`src/rtl/ic0_bus_master_if.sv`:
```
// ic0 bus master port bundle: processor-side request/response and ic0 bus side.
interface ic0_bus_master_if #(
   parameter int N_SLV = 4
);
   logic                  req_valid;
   logic                  req_ready;
   logic                  req_wr;
   logic [31:0]           req_addr;
   logic [31:0]           req_data;
   logic                  rsp_valid;
   logic [31:0]           rsp_data;
   logic                  rsp_err;
   logic                  ic0_c_axi_mst_wr_valid;
   logic                  ic0_c_axi_mst_rd_valid;
   logic [31:0]           ic0_axi_mst_wr_addr;
   logic [31:0]           ic0_axi_mst_wr_data;
   logic [31:0]           ic0_axi_mst_rd_addr;
   logic [N_SLV-1:0]      ic0_c_axi_slv_rd_ready;
   logic [32*N_SLV-1:0]   ic0_axi_slv_rd_data;

   modport master (
      input  req_valid, req_wr, req_addr, req_data,
      input  ic0_c_axi_slv_rd_ready, ic0_axi_slv_rd_data,
      output req_ready, rsp_valid, rsp_data, rsp_err,
      output ic0_c_axi_mst_wr_valid, ic0_c_axi_mst_rd_valid,
      output ic0_axi_mst_wr_addr, ic0_axi_mst_wr_data, ic0_axi_mst_rd_addr
   );

   modport slave (
      output req_valid, req_wr, req_addr, req_data,
      output ic0_c_axi_slv_rd_ready, ic0_axi_slv_rd_data,
      input  req_ready, rsp_valid, rsp_data, rsp_err,
      input  ic0_c_axi_mst_wr_valid, ic0_c_axi_mst_rd_valid,
      input  ic0_axi_mst_wr_addr, ic0_axi_mst_wr_data, ic0_axi_mst_rd_addr
   );
endinterface

```
`src/rtl/ic0_bus_master.sv`:
```
// ic0 bus master: buffers processor requests in a FIFO and issues them one at
// a time on the ic0 register bus; reads wait for a slave rd_ready with timeout.
//
// state  | meaning
// -------+-------------------------------------------------------------
// S_IDLE | waiting for a FIFO entry; pops the head and launches it
// S_WR   | write strobe on the bus (posted, no response)
// S_RD   | read strobe on the bus; wait counter cleared
// S_WAIT | waiting for any rd_ready, or timeout after TIMEOUT cycles
// S_RESP | response pulse to the requester
module ic0_bus_master #(
   parameter int N_SLV      = 4,
   parameter int FIFO_DEPTH = 4,
   parameter int TIMEOUT    = 16
) (
   input  logic              clk,
   input  logic              rst,
   ic0_bus_master_if.master  bus
);
   localparam int AW = $clog2(FIFO_DEPTH);
   localparam logic [AW:0] DEPTH_C    = (AW+1)'(FIFO_DEPTH);
   localparam logic [7:0]  TMO_LAST_C = 8'(TIMEOUT - 1);

   typedef enum logic [2:0] {S_IDLE, S_WR, S_RD, S_WAIT, S_RESP} state_t;

   logic              fifo_wr_q   [FIFO_DEPTH];
   logic [31:0]       fifo_addr_q [FIFO_DEPTH];
   logic [31:0]       fifo_data_q [FIFO_DEPTH];
   logic [AW-1:0]     wr_ptr_q, rd_ptr_q;
   logic [AW:0]       count_q;
   logic              push, pop;

   state_t            state_q;
   logic [7:0]        wait_cnt_q;
   logic              wr_valid_q, rd_valid_q, rsp_valid_q, rsp_err_q;
   logic [31:0]       wr_addr_q, wr_data_q, rd_addr_q, rsp_data_q;
   logic [31:0]       rd_or;
   logic              rd_multi;

   assign bus.req_ready = (count_q != DEPTH_C);
   assign push = bus.req_valid & bus.req_ready;
   assign pop  = (state_q == S_IDLE) && (count_q != '0);

   // Merge slave return paths; idle slaves drive zero so a plain OR suffices.
   always_comb begin
      rd_or = '0;
      for (int i = 0; i < N_SLV; i++) rd_or = rd_or | bus.ic0_axi_slv_rd_data[32*i +: 32];
      rd_multi = (bus.ic0_c_axi_slv_rd_ready & (bus.ic0_c_axi_slv_rd_ready - N_SLV'(1))) != '0;
   end

   // FIFO storage; contents need no reset since count_q gates every read.
   always_ff @(posedge clk) begin
      if (push) begin
         fifo_wr_q[wr_ptr_q]   <= bus.req_wr;
         fifo_addr_q[wr_ptr_q] <= bus.req_addr;
         fifo_data_q[wr_ptr_q] <= bus.req_data;
      end
   end

   // FIFO pointers and occupancy.
   always_ff @(posedge clk) begin
      if (rst) begin
         wr_ptr_q <= '0;
         rd_ptr_q <= '0;
         count_q  <= '0;
      end else begin
         if (push) wr_ptr_q <= wr_ptr_q + AW'(1);
         if (pop)  rd_ptr_q <= rd_ptr_q + AW'(1);
         if (push && !pop)      count_q <= count_q + (AW+1)'(1);
         else if (pop && !push) count_q <= count_q - (AW+1)'(1);
      end
   end

   // Transaction FSM with registered bus strobes and response outputs.
   always_ff @(posedge clk) begin
      if (rst) begin
         state_q     <= S_IDLE;
         wait_cnt_q  <= '0;
         wr_valid_q  <= 1'b0;
         rd_valid_q  <= 1'b0;
         rsp_valid_q <= 1'b0;
         rsp_err_q   <= 1'b0;
         wr_addr_q   <= '0;
         wr_data_q   <= '0;
         rd_addr_q   <= '0;
         rsp_data_q  <= '0;
      end else begin
         wr_valid_q  <= 1'b0;
         rd_valid_q  <= 1'b0;
         rsp_valid_q <= 1'b0;
         case (state_q)
            S_IDLE: begin
               if (count_q != '0) begin
                  if (fifo_wr_q[rd_ptr_q]) begin
                     state_q    <= S_WR;
                     wr_valid_q <= 1'b1;
                     wr_addr_q  <= fifo_addr_q[rd_ptr_q];
                     wr_data_q  <= fifo_data_q[rd_ptr_q];
                  end else begin
                     state_q    <= S_RD;
                     rd_valid_q <= 1'b1;
                     rd_addr_q  <= fifo_addr_q[rd_ptr_q];
                  end
               end
            end
            S_WR: state_q <= S_IDLE;
            S_RD: begin
               wait_cnt_q <= '0;
               state_q    <= S_WAIT;
            end
            S_WAIT: begin
               if (bus.ic0_c_axi_slv_rd_ready != '0) begin
                  rsp_data_q  <= rd_or;
                  rsp_err_q   <= rd_multi;
                  rsp_valid_q <= 1'b1;
                  state_q     <= S_RESP;
               end else if (wait_cnt_q == TMO_LAST_C) begin
                  rsp_data_q  <= '0;
                  rsp_err_q   <= 1'b1;
                  rsp_valid_q <= 1'b1;
                  state_q     <= S_RESP;
               end else begin
                  wait_cnt_q <= wait_cnt_q + 8'd1;
               end
            end
            S_RESP:  state_q <= S_IDLE;
            default: state_q <= S_IDLE;
         endcase
      end
   end

   assign bus.ic0_c_axi_mst_wr_valid = wr_valid_q;
   assign bus.ic0_c_axi_mst_rd_valid = rd_valid_q;
   assign bus.ic0_axi_mst_wr_addr    = wr_addr_q;
   assign bus.ic0_axi_mst_wr_data    = wr_data_q;
   assign bus.ic0_axi_mst_rd_addr    = rd_addr_q;
   assign bus.rsp_valid              = rsp_valid_q;
   assign bus.rsp_data               = rsp_data_q;
   assign bus.rsp_err                = rsp_err_q;
endmodule

```
`src/flat_wrapper.sv`:
```
// flat-port wrapper written by rule: the top's interface ports become plain ports
module ic0_bus_master_flat 
#(
   parameter int N_SLV      = 4,
   parameter int FIFO_DEPTH = 4,
   parameter int TIMEOUT    = 16
)
  (clk, rst, bus_req_valid, bus_req_wr, bus_req_addr, bus_req_data, bus_ic0_c_axi_slv_rd_ready, bus_ic0_axi_slv_rd_data, bus_req_ready, bus_rsp_valid, bus_rsp_data, bus_rsp_err, bus_ic0_c_axi_mst_wr_valid, bus_ic0_c_axi_mst_rd_valid, bus_ic0_axi_mst_wr_addr, bus_ic0_axi_mst_wr_data, bus_ic0_axi_mst_rd_addr);
  ic0_bus_master_if #(.N_SLV(N_SLV)) bus_i ();
  input  logic clk;
  input  logic rst;
  input wire logic [$bits(bus_i.req_valid)-1:0] bus_req_valid;
  input wire logic [$bits(bus_i.req_wr)-1:0] bus_req_wr;
  input wire logic [$bits(bus_i.req_addr)-1:0] bus_req_addr;
  input wire logic [$bits(bus_i.req_data)-1:0] bus_req_data;
  input wire logic [$bits(bus_i.ic0_c_axi_slv_rd_ready)-1:0] bus_ic0_c_axi_slv_rd_ready;
  input wire logic [$bits(bus_i.ic0_axi_slv_rd_data)-1:0] bus_ic0_axi_slv_rd_data;
  output wire logic [$bits(bus_i.req_ready)-1:0] bus_req_ready;
  output wire logic [$bits(bus_i.rsp_valid)-1:0] bus_rsp_valid;
  output wire logic [$bits(bus_i.rsp_data)-1:0] bus_rsp_data;
  output wire logic [$bits(bus_i.rsp_err)-1:0] bus_rsp_err;
  output wire logic [$bits(bus_i.ic0_c_axi_mst_wr_valid)-1:0] bus_ic0_c_axi_mst_wr_valid;
  output wire logic [$bits(bus_i.ic0_c_axi_mst_rd_valid)-1:0] bus_ic0_c_axi_mst_rd_valid;
  output wire logic [$bits(bus_i.ic0_axi_mst_wr_addr)-1:0] bus_ic0_axi_mst_wr_addr;
  output wire logic [$bits(bus_i.ic0_axi_mst_wr_data)-1:0] bus_ic0_axi_mst_wr_data;
  output wire logic [$bits(bus_i.ic0_axi_mst_rd_addr)-1:0] bus_ic0_axi_mst_rd_addr;
  assign bus_i.req_valid = bus_req_valid;
  assign bus_i.req_wr = bus_req_wr;
  assign bus_i.req_addr = bus_req_addr;
  assign bus_i.req_data = bus_req_data;
  assign bus_i.ic0_c_axi_slv_rd_ready = bus_ic0_c_axi_slv_rd_ready;
  assign bus_i.ic0_axi_slv_rd_data = bus_ic0_axi_slv_rd_data;
  assign bus_req_ready = bus_i.req_ready;
  assign bus_rsp_valid = bus_i.rsp_valid;
  assign bus_rsp_data = bus_i.rsp_data;
  assign bus_rsp_err = bus_i.rsp_err;
  assign bus_ic0_c_axi_mst_wr_valid = bus_i.ic0_c_axi_mst_wr_valid;
  assign bus_ic0_c_axi_mst_rd_valid = bus_i.ic0_c_axi_mst_rd_valid;
  assign bus_ic0_axi_mst_wr_addr = bus_i.ic0_axi_mst_wr_addr;
  assign bus_ic0_axi_mst_wr_data = bus_i.ic0_axi_mst_wr_data;
  assign bus_ic0_axi_mst_rd_addr = bus_i.ic0_axi_mst_rd_addr;
  ic0_bus_master #(.N_SLV(N_SLV), .FIFO_DEPTH(FIFO_DEPTH), .TIMEOUT(TIMEOUT)) u_core (.clk(clk), .rst(rst), .bus(bus_i));
endmodule
```
`config.mk`:
```
export PLATFORM = asap7
export DESIGN_NAME = ic0_bus_master_flat
export DESIGN_NICKNAME = d
export VERILOG_FILES = /design/src/rtl/ic0_bus_master_if.sv /design/src/rtl/ic0_bus_master.sv /design/src/flat_wrapper.sv
export SDC_FILE = /design/constraint.sdc
export NUM_CORES = 1
export LEC_CHECK = 0
export BUFFER_PORTS_ARGS = -buffer_cell BUFx2_ASAP7_75t_R
export CAP_MARGIN = 25
export CORE_MARGIN = 3
export CORE_UTILIZATION = 40
export CORNER = WC
export DETAILED_ROUTE_END_ITERATION = 10
export GPL_TIMING_DRIVEN = 0
export PLACE_DENSITY = 0.72
export SLEW_MARGIN = 40
export SYNTH_ARGS = -nofsm -noshare
export SYNTH_HDL_FRONTEND = slang
export SYNTH_SLANG_ARGS = --single-unit
```
`constraint.sdc`:
```
# times in ps, capacitances in fF
create_clock -name clk -period 580 [get_ports clk]
set_clock_uncertainty 15 [all_clocks]
set_input_delay 58 -clock clk [delete_from_list [all_inputs] [get_ports clk]]
set_output_delay 58 -clock clk [all_outputs]
set_load 5 [all_outputs]
```
==> results of run 1 <==
## state kept, by name (all words and copies together), names as in the netlist, 3 cells and up, named ones only
register	flops
u_core.fifo_addr_q	128
u_core.fifo_data_q	128
u_core.bus.ic0_axi_mst_rd_addr	32
u_core.bus.ic0_axi_mst_wr_addr	32
u_core.bus.ic0_axi_mst_wr_data	32
u_core.bus.rsp_data	32
u_core.wait_cnt_q	8
u_core.fifo_wr_q	4
u_core.count_q	3
u_core.state_q	3
## final cells by class
type	count	area [sq um]	area share (%)
clock inverter	1	0.321	0.0980
timing repair buffer	614	44.8	13.7
multi-input combinational	1223	115	35.0
tap	236	6.88	2.10
clock buffer	40	10.6	3.24
inverter	278	12.2	3.72
buffer	214	17.8	5.45
sequential	412	120	36.7
## worst reg2reg max path, stage delays in order, from the launching register on
cell	delay, ps
DFFHQNx1	125
INVx2	48
OA211x2	83
OR3x1	64
BUFx6f	46
BUFx12f	44
NAND2x1	22
OA211x2	42
BUFx3	25
## synth_stat cells (3+ instances only)
cell type | n | area [sq um]
AND4x1 | 3 | 0.306
NOR2x1 | 298 | 26.1
OAI21x1 | 8 | 0.933
AO32x1 | 33 | 3.85
INVx1 | 277 | 12.1
DFFHQNx1 | 412 | 120
OR3x1 | 44 | 3.85
OR2x2 | 3 | 0.262
AO21x1 | 329 | 28.8
OA21x2 | 6 | 0.612
NAND2x1 | 203 | 17.8
BUFx2 | 148 | 10.8
XNOR2x2 | 4 | 0.642
OA211x2 | 166 | 19.4
BUFx3 | 47 | 4.11
OR4x1 | 36 | 3.67
BUFx6f | 15 | 2.19
AOI21x1 | 4 | 0.467
AND2x2 | 38 | 3.32
AND3x1 | 41 | 3.59
## path summary, 6_finish.rpt
check                                        to  cells past startpoint            startpoint  slack [ps]
min reg2reg                u_core.wait_cnt_q[3]                      1  u_core.wait_cnt_q[3]          78
max          u_core.bus.ic0_axi_mst_rd_addr[10]                      8              register          43
min                   u_core.fifo_addr_q[1][25]                      4      bus_req_addr[25]           5
max reg2reg  u_core.bus.ic0_axi_mst_rd_addr[10]                      8              register          43
## layer usage
layer  vias to the layer above  track usage (%)  share of wire (%)
M1                        8135                -                  -
M2                       10947             18.4                 36
M3                        1340             16.2                 45
M4                         250             2.89                 13
M5                           0             2.87                6.1
M6                           0                0                  0
M7                           -                0                  0
## cells by family (layout without fill, tap and decap cells)
group                     Yosys count  in the layout  share of synthesized area [%]
and+or+nand+nor                   668            668                           22.3
xor gates and xnor gates            5              5                          0.303
AOI/OAI and AO/OA                 550            550                           20.7
DFF                               412            412                           45.4
buffers and inverters             492           1147                           11.3
## per-stage QoR
step / setup slack (ps) / hold WS, ps
6_report: 42.5 / 4.98
5_1_grt: 26.8 / 0.384
4_1_cts: 49.5 / 0.00347
3_5_place_dp: 51.1 / 76.4
3_3_place_gp: 54.8 / 75.6
2_1_floorplan: 135 / 55.7
## what timing repair did
item	in CTS	in global routing
hold endpoints to repair	290	55
setup buffers	0	0
hold buffers	262	21
## power groups by stage
stage	logic, mW	clock network, mW	registers [mW]
floorplan	0.912	0	1.25
global placement	1.12	0	1.27
finish	1.18	0.530	1.25
detailed placement	1.13	0	1.27
global route	1.24	0.553	1.26
CTS	1.18	0.533	1.25
==> impl_metrics.env, run 1 <==
export IMPL_outcome="complete, no violations"
export IMPL_drv_cap=0
export IMPL_min_period_ps=537
export IMPL_synthesis_area_sq_um=265
export IMPL_cp_required_ps=676
export IMPL_synth_seq_cells=412
export IMPL_worstPathArrival_ps=633
export IMPL_die_y_um=31.7
export IMPL_instances_no_fill=3018
export IMPL_tightestPinTransition_ps=121
export IMPL_gp_congestion=0.588
export IMPL_fillCellCount=3327
export IMPL_drt_m2_wl_um=2650
export IMPL_critPathMaxFanout=10
export IMPL_die_area_sq_um=1010
export IMPL_async_flop_share_pct=0
export IMPL_routedWlPerCell_um=2.42
export IMPL_cts_resized=0
export IMPL_crit_buf_inv=4
export IMPL_yosys_warnings=1
export IMPL_drt_iter0_drc=354
export IMPL_grt_pass1_vias=19061
export IMPL_switching_power_mw=0.973
export IMPL_finish_utilization_pct=50.2
export IMPL_port_buffer_count=331
export IMPL_crit_slowest_cell="DFFHQNx1"
export IMPL_p_seq_share_pct=42.2
export IMPL_rows=94
export IMPL_wirelength_um=7310
export IMPL_n_antenna_cell=0
export IMPL_root_buffer="BUFx8"
export IMPL_drt_first_pass_iters=4
export IMPL_finalSetupTns_ps=0
export IMPL_seq_area_frac_synth_pct=45.4
export IMPL_power_density_nw_per_um2=9030
export IMPL_finalHoldViolations=0
export IMPL_track_usage_pct=8.29
export IMPL_slew_headroom_pct=62.3
export IMPL_max_stage_delay_ps=125
export IMPL_htreeDepth=1
export IMPL_path_cells="INVx2 -> OA211x2 -> OR3x1 -> BUFx6f -> BUFx12f -> NAND2x1 -> OA211x2 -> BUFx3"
export IMPL_cts_sinks=412
export IMPL_synthCells=2127
export IMPL_cp_top_family="buffers and inverters"
export IMPL_hpwl_um=5540
export IMPL_synthFlopType="DFFHQNx1"
export IMPL_period_share_pct=92.7
export IMPL_clk_latency_ps=139
export IMPL_final_cell_mix="BUFx2 (765), DFFHQNx1 (412), AO21x1 (329)"
export IMPL_cts_tree="built"
export IMPL_clockBufferDepth=3
export IMPL_core_sq_um=652
export IMPL_path_class="reg -> reg"
export IMPL_pwr_share_comb_pct=39.9
export IMPL_drive_above_1_share_pct=39.2
export IMPL_syn_avg_cell_area_sq_um=0.125
export IMPL_m3_length_um=3300
export IMPL_max_freq_ghz=1.86
export IMPL_switching_share_pct=32.9
export IMPL_placed_cells=2694
export IMPL_power_mw=2.96
export IMPL_end_kind="register"
export IMPL_start_kind="register"
export IMPL_via_count=20672
export IMPL_grt_max_degree=24
export IMPL_syn2layout_area_growth_pct=23.6
export IMPL_clkPwrFrac_pct=17.9
export IMPL_final_area_sq_um=327
export IMPL_cts_buffers=24
export IMPL_hp_class="in -> reg"
export IMPL_via_per_inst=6.85
export IMPL_die_x_um=31.7
export IMPL_leakage_nw=4150
export IMPL_rsz0062_at_grt="no"
export IMPL_power_internal_mw=1.98
export IMPL_ir_worst_vdd_v=0.00360
export IMPL_place_area_sq_um=296
export IMPL_grt_first_pass_wirelength_um=10700
export IMPL_nNetsFinal=2967
export IMPL_final_common_cell="BUFx2"
export IMPL_final_max_slew_viol_count=0
export IMPL_m4_length_um=923
export IMPL_ant_nets=0
export IMPL_timing_critical_path_mode_cell="OA211x2"
export IMPL_ios=333
export IMPL_ys_types=30
export IMPL_clkTransAtPathRegs_ps=24
export IMPL_setup_viol=0
export IMPL_drc=0
export IMPL_grt_overflow_total=0
export IMPL_synth_fp_nets=2327
export IMPL_initial_core_util_pct=40.6
Note: power is estimated with default switching activity, not from simulation.
==> inputs of run 2 (changes only) <==
==> constraint.sdc (replaced) <==
# times in ps, capacitances in fF
create_clock -name clk -period 580 [get_ports clk]
set_clock_uncertainty 15 [all_clocks]
set_input_delay 116 -clock clk [delete_from_list [all_inputs] [get_ports clk]]
set_output_delay 116 -clock clk [all_outputs]
set_load 5 [all_outputs]
==> run 2 against run 1 <==
Net effect:
- clock power barely moved
- sequential share of layout area rose by 2.0 points
- highest routed layer unchanged
- worst setup slack improved by 0.52 ps
- register-to-register slack barely moved
==> impl_metrics.env, run 2 (synthesis gave the netlist of run 1 again) <==
export IMPL_root_buffer="BUFx8"
export IMPL_min_period_ps=537
export IMPL_die_x_um=31.7
export IMPL_rsz0062_at_grt="no"
export IMPL_ant_nets=0
export IMPL_via_per_inst=7.01
export IMPL_reg2reg_slack_ps=43
export IMPL_holdWs_ps=4.64
export IMPL_rows=94
export IMPL_clk_latency_ps=139
export IMPL_hp_class="in -> reg"
export IMPL_biggestRegsByFlops="u_core.fifo_addr_q: 128 flops, u_core.fifo_data_q: 128 flops"
export IMPL_final_common_cell="BUFx2"
export IMPL_port_buffer_count=331
export IMPL_cts_tree="built"
export IMPL_period_share_pct=92.6
export IMPL_final_max_slew_viol_count=0
export IMPL_setup_viol=0
export IMPL_finish_utilization_pct=47.6
export IMPL_cts_setup_buffers=0
export IMPL_cts_resized=0
export IMPL_start_kind="register"
export IMPL_path_class="reg -> reg"
export IMPL_routedWlPerCell_um=2.55
export IMPL_ir_worst_vdd_v=0.00359
export IMPL_max_freq_ghz=1.86
export IMPL_tightestPinTransition_ps=117
export IMPL_leakage_nw=3920
export IMPL_core_sq_um=652
export IMPL_slew_headroom_pct=63.3
export IMPL_critPathMaxFanout=10
export IMPL_pre_cts_ws_ps=51.1
export IMPL_clkTransAtPathRegs_ps=23
export IMPL_drt_first_pass_iters=4
export IMPL_worstPathArrival_ps=633
export IMPL_grt_max_degree=24
export IMPL_drc=0
export IMPL_finalSetupTns_ps=0
export IMPL_grt_pass1_vias=17843
export IMPL_power_density_nw_per_um2=9360
export IMPL_grt_overflow_total=0
export IMPL_ios=333
export IMPL_hold_buffers=13
export IMPL_track_usage_pct=8.07
export IMPL_hpwl_um=5540
export IMPL_grt_first_pass_wirelength_um=10300
export IMPL_drt_iter0_drc=398
export IMPL_outcome="complete, no violations"
export IMPL_initial_core_util_pct=40.6
export IMPL_worst_slack_ps=43.0
export IMPL_syn2layout_area_growth_pct=17.3
export IMPL_finalHoldViolations=0
export IMPL_wirelength_um=7120
export IMPL_n_antenna_cell=0
export IMPL_die_area_sq_um=1010
export IMPL_drive_above_1_share_pct=33.7
export IMPL_drv_cap=0
export IMPL_cts_sinks=412
export IMPL_gp_congestion=0.588
export IMPL_end_kind="register"
export IMPL_htreeDepth=1
export IMPL_clockBufferDepth=3
export IMPL_via_count=19546
export IMPL_die_y_um=31.7
export IMPL_nNetsFinal=2738
export IMPL_cp_required_ps=676
export IMPL_cts_buffers=24
export IMPL_final_cell_mix="BUFx2 (536), DFFHQNx1 (412), AO21x1 (329)"
-- run 2: changes by cell type in the layout (fill, tap and decap cells not counted) --
cell,previous run,this run
BUFx2,765,536
-- run 2: per-layer routing --
layer | global-route usage, % | routed length, um
M7 | 0 | 0
M6 | 0 | 0
M5 | 3.38 | 482
M4 | 3.23 | 888
M3 | 15.1 | 3110
M2 | 17.9 | 2640
-- run 2: worst paths after layout --
path,from,to,cells past startpoint
setup / recovery,register,u_core.bus.ic0_axi_mst_rd_addr[10],8
hold / removal,bus_req_addr[10],u_core.fifo_addr_q[3][10],2
setup reg to reg,register,u_core.bus.ic0_axi_mst_rd_addr[10],8
hold reg to reg,u_core.wait_cnt_q[3],u_core.wait_cnt_q[3],1
-- run 2: stage by stage --
stage	area [sq um]	total power, mW	std cells
after floorplan	265	2.16	2127
after global placement	296	2.38	2694
after detailed placement	296	2.39	2694
after CTS	308	2.91	2748
after global routing	311	3.01	2789
final	311	2.91	2789
-- run 2: cell type report --
| cell class | instances | area [sq um] |
|---|---|---|
| Fill cell | 3330 | 342 |
| Sequential cell | 412 | 120 |
| Multi-Input combinational cell | 1223 | 115 |
| Timing Repair Buffer | 385 | 28.1 |
| Buffer | 214 | 17.8 |
| Inverter | 278 | 12.2 |
| Clock buffer | 40 | 10.6 |
| Tap cell | 236 | 6.88 |
| Clock inverter | 1 | 0.321 |
-- run 2: power breakdown --
part	leakage, nW	switching (mW)	internal, mW
sequential	1200	0.167	1.08
clock	230	0.227	0.302
combinational	2490	0.565	0.565
total	3920	0.958	1.95
-- run 2: worst max-delay path, cell delays in order, from the launching register on --
cell and delay [ps]:
DFFHQNx1 123, INVx2 46, OA211x2 83, OR3x1 64, BUFx6f 45, BUFx12f 38
NAND2x1 19, OA211x2 42, BUFx3 25
==> inputs of run 3 (changes only) <==
- GPL_ROUTABILITY_DRIVEN: not set -> 0
- RECOVER_POWER: not set -> 100
==> run 3 against run 2 <==
Net effect:
- final cell count did not move
- final area fell by 0.21%
- sequential share of layout area rose by 0.080 points
- die area did not move
- non-clock buffer count did not move
- global-route usage did not move
- first-iteration DRC count rose by 4.0%
- flip-flop and latch count did not move
- clock power barely moved
- sequential power barely moved
==> impl_metrics.env, run 3 (synthesis gave the netlist of run 1 again) <==
export IMPL_finalSetupTns_ps=0
export IMPL_p_seq_share_pct=43.0
export IMPL_clockBufferDepth=3
export IMPL_hpwl_um=5540
export IMPL_drt_iter0_drc=414
export IMPL_fillCellCount=3357
export IMPL_path_cells="INVx2 -> OA211x2 -> OR3x1 -> BUFx6f -> BUFx2 -> OA211x2 -> BUFx2"
export IMPL_rows=94
export IMPL_ant_nets=0
export IMPL_nNetsFinal=2738
export IMPL_hp_class="in -> reg"
export IMPL_initial_core_util_pct=40.6
export IMPL_pwr_share_comb_pct=38.7
export IMPL_die_y_um=31.7
export IMPL_clkTransAtPathRegs_ps=23
export IMPL_switching_power_mw=0.958
export IMPL_switching_share_pct=33.1
export IMPL_drc=0
export IMPL_final_cell_mix="BUFx2 (575), DFFHQNx1 (412), AO21x1 (329)"
export IMPL_biggestRegsByFlops="u_core.fifo_addr_q: 128 flops, u_core.fifo_data_q: 128 flops"
export IMPL_final_common_cell="BUFx2"
export IMPL_grt_overflow_total=0
export IMPL_start_kind="register"
export IMPL_min_period_ps=540
export IMPL_clk_latency_ps=139
export IMPL_period_share_pct=93.2
export IMPL_syn2layout_area_growth_pct=17.1
export IMPL_max_stage_delay_ps=124
export IMPL_cts_resized=0
export IMPL_root_buffer="BUFx8"
export IMPL_regArea_sq_um=120
export IMPL_core_sq_um=652
export IMPL_cp_required_ps=687
export IMPL_rsz0062_at_grt="no"
export IMPL_track_usage_pct=8.07
export IMPL_critPathMaxFanout=10
export IMPL_drive_above_1_share_pct=33.7
export IMPL_cts_tree="built"
export IMPL_power_internal_mw=1.94
export IMPL_power_density_nw_per_um2=9350
export IMPL_outcome="complete, no violations"
export IMPL_drt_first_pass_iters=4
export IMPL_via_per_inst=6.99
export IMPL_reg2reg_slack_ps=40
export IMPL_slew_headroom_pct=63.2
export IMPL_cts_buffers=24
export IMPL_crit_buf_inv=4
export IMPL_multi_input_area_sq_um=115
export IMPL_setup_viol=0
export IMPL_drv_cap=0
export IMPL_max_freq_ghz=1.85
export IMPL_die_x_um=31.7
export IMPL_end_kind="register"
export IMPL_cp_top_family="buffers and inverters"
export IMPL_leakage_nw=3880
export IMPL_htreeDepth=1
export IMPL_die_area_sq_um=1010
export IMPL_path_class="reg -> reg"
export IMPL_grt_pass1_vias=17843
export IMPL_grt_max_degree=24
export IMPL_tightestPinTransition_ps=118
export IMPL_place_area_sq_um=296
export IMPL_wirelength_um=7130
export IMPL_via_count=19493
export IMPL_final_max_slew_viol_count=0
export IMPL_crit_slowest_cell="DFFHQNx1"
export IMPL_worstPathArrival_ps=647
export IMPL_clkPwrFrac_pct=18.3
export IMPL_final_area_sq_um=310
export IMPL_grt_first_pass_wirelength_um=10300
export IMPL_cts_setup_buffers=0
export IMPL_port_buffer_count=331
export IMPL_ios=333
export IMPL_ir_worst_vdd_v=0.00358
export IMPL_finalHoldViolations=0
export IMPL_cts_sinks=412
export IMPL_routedWlPerCell_um=2.55
export IMPL_n_antenna_cell=0
export IMPL_power_mw=2.90
[run 3: stage by stage]
stage               cells  utilization, %  worst slack (ps)  hold WS, ps
finish               2789            47.5              39.7         4.97
global route         2789            47.5              23.4        0.108
CTS                  2748            47.2              49.5       0.0795
detailed placement   2694            45.3              51.1         76.4
global placement     2694            45.3              54.8         75.6
floorplan            2127               -               135         72.1
[run 3: repair_timing]
action,4_1_cts,5_1_grt
endpoints found under the hold margin,37,118
hold buffers,13,41
endpoints found under the setup margin,0,0
[run 3: layout make-up]
type	count	area share (%)
Timing Repair Buffer	385	9.05
Inverter	278	3.93
Clock buffer	40	3.42
Multi-Input combinational cell	1223	37.0
Buffer	214	5.55
Clock inverter	1	0.103
Sequential cell	412	38.7
Tap cell	236	2.22
[run 3: final timing paths]
kind / from / endpoint / cells after the start
min reg2reg: u_core.wait_cnt_q[3] / u_core.wait_cnt_q[3] / 1
min: bus_req_addr[10] / u_core.fifo_addr_q[3][10] / 2
max: register / u_core.bus.ic0_axi_mst_rd_addr[0] / 7
max reg2reg: register / u_core.bus.ic0_axi_mst_rd_addr[0] / 7
[run 3: routing by layer]
metal | share of wire, % | wire length (um) | GRT usage [%]
M2 | 37 | 2650 | 17.9
M3 | 44 | 3110 | 15.1
M4 | 12 | 875 | 3.23
M5 | 6.9 | 491 | 3.38
M6 | 0 | 0 | 0
M7 | 0 | 0 | 0
[run 3: worst register-to-register path: cells and delay by family (launching register included)]
family	cells	stage delay [ps]
buf+inv	4	185
compound gates	2	141
flops	1	124
simple gates	1	64
[run 3: power by group through the flow]
stage | sequential [mW] | clock [mW] | combinational (mW)
2_1_floorplan | 1.25 | 0 | 0.912
3_3_place_gp | 1.27 | 0 | 1.12
3_5_place_dp | 1.27 | 0 | 1.13
4_1_cts | 1.25 | 0.533 | 1.13
5_1_grt | 1.26 | 0.553 | 1.18
6_report | 1.25 | 0.529 | 1.12
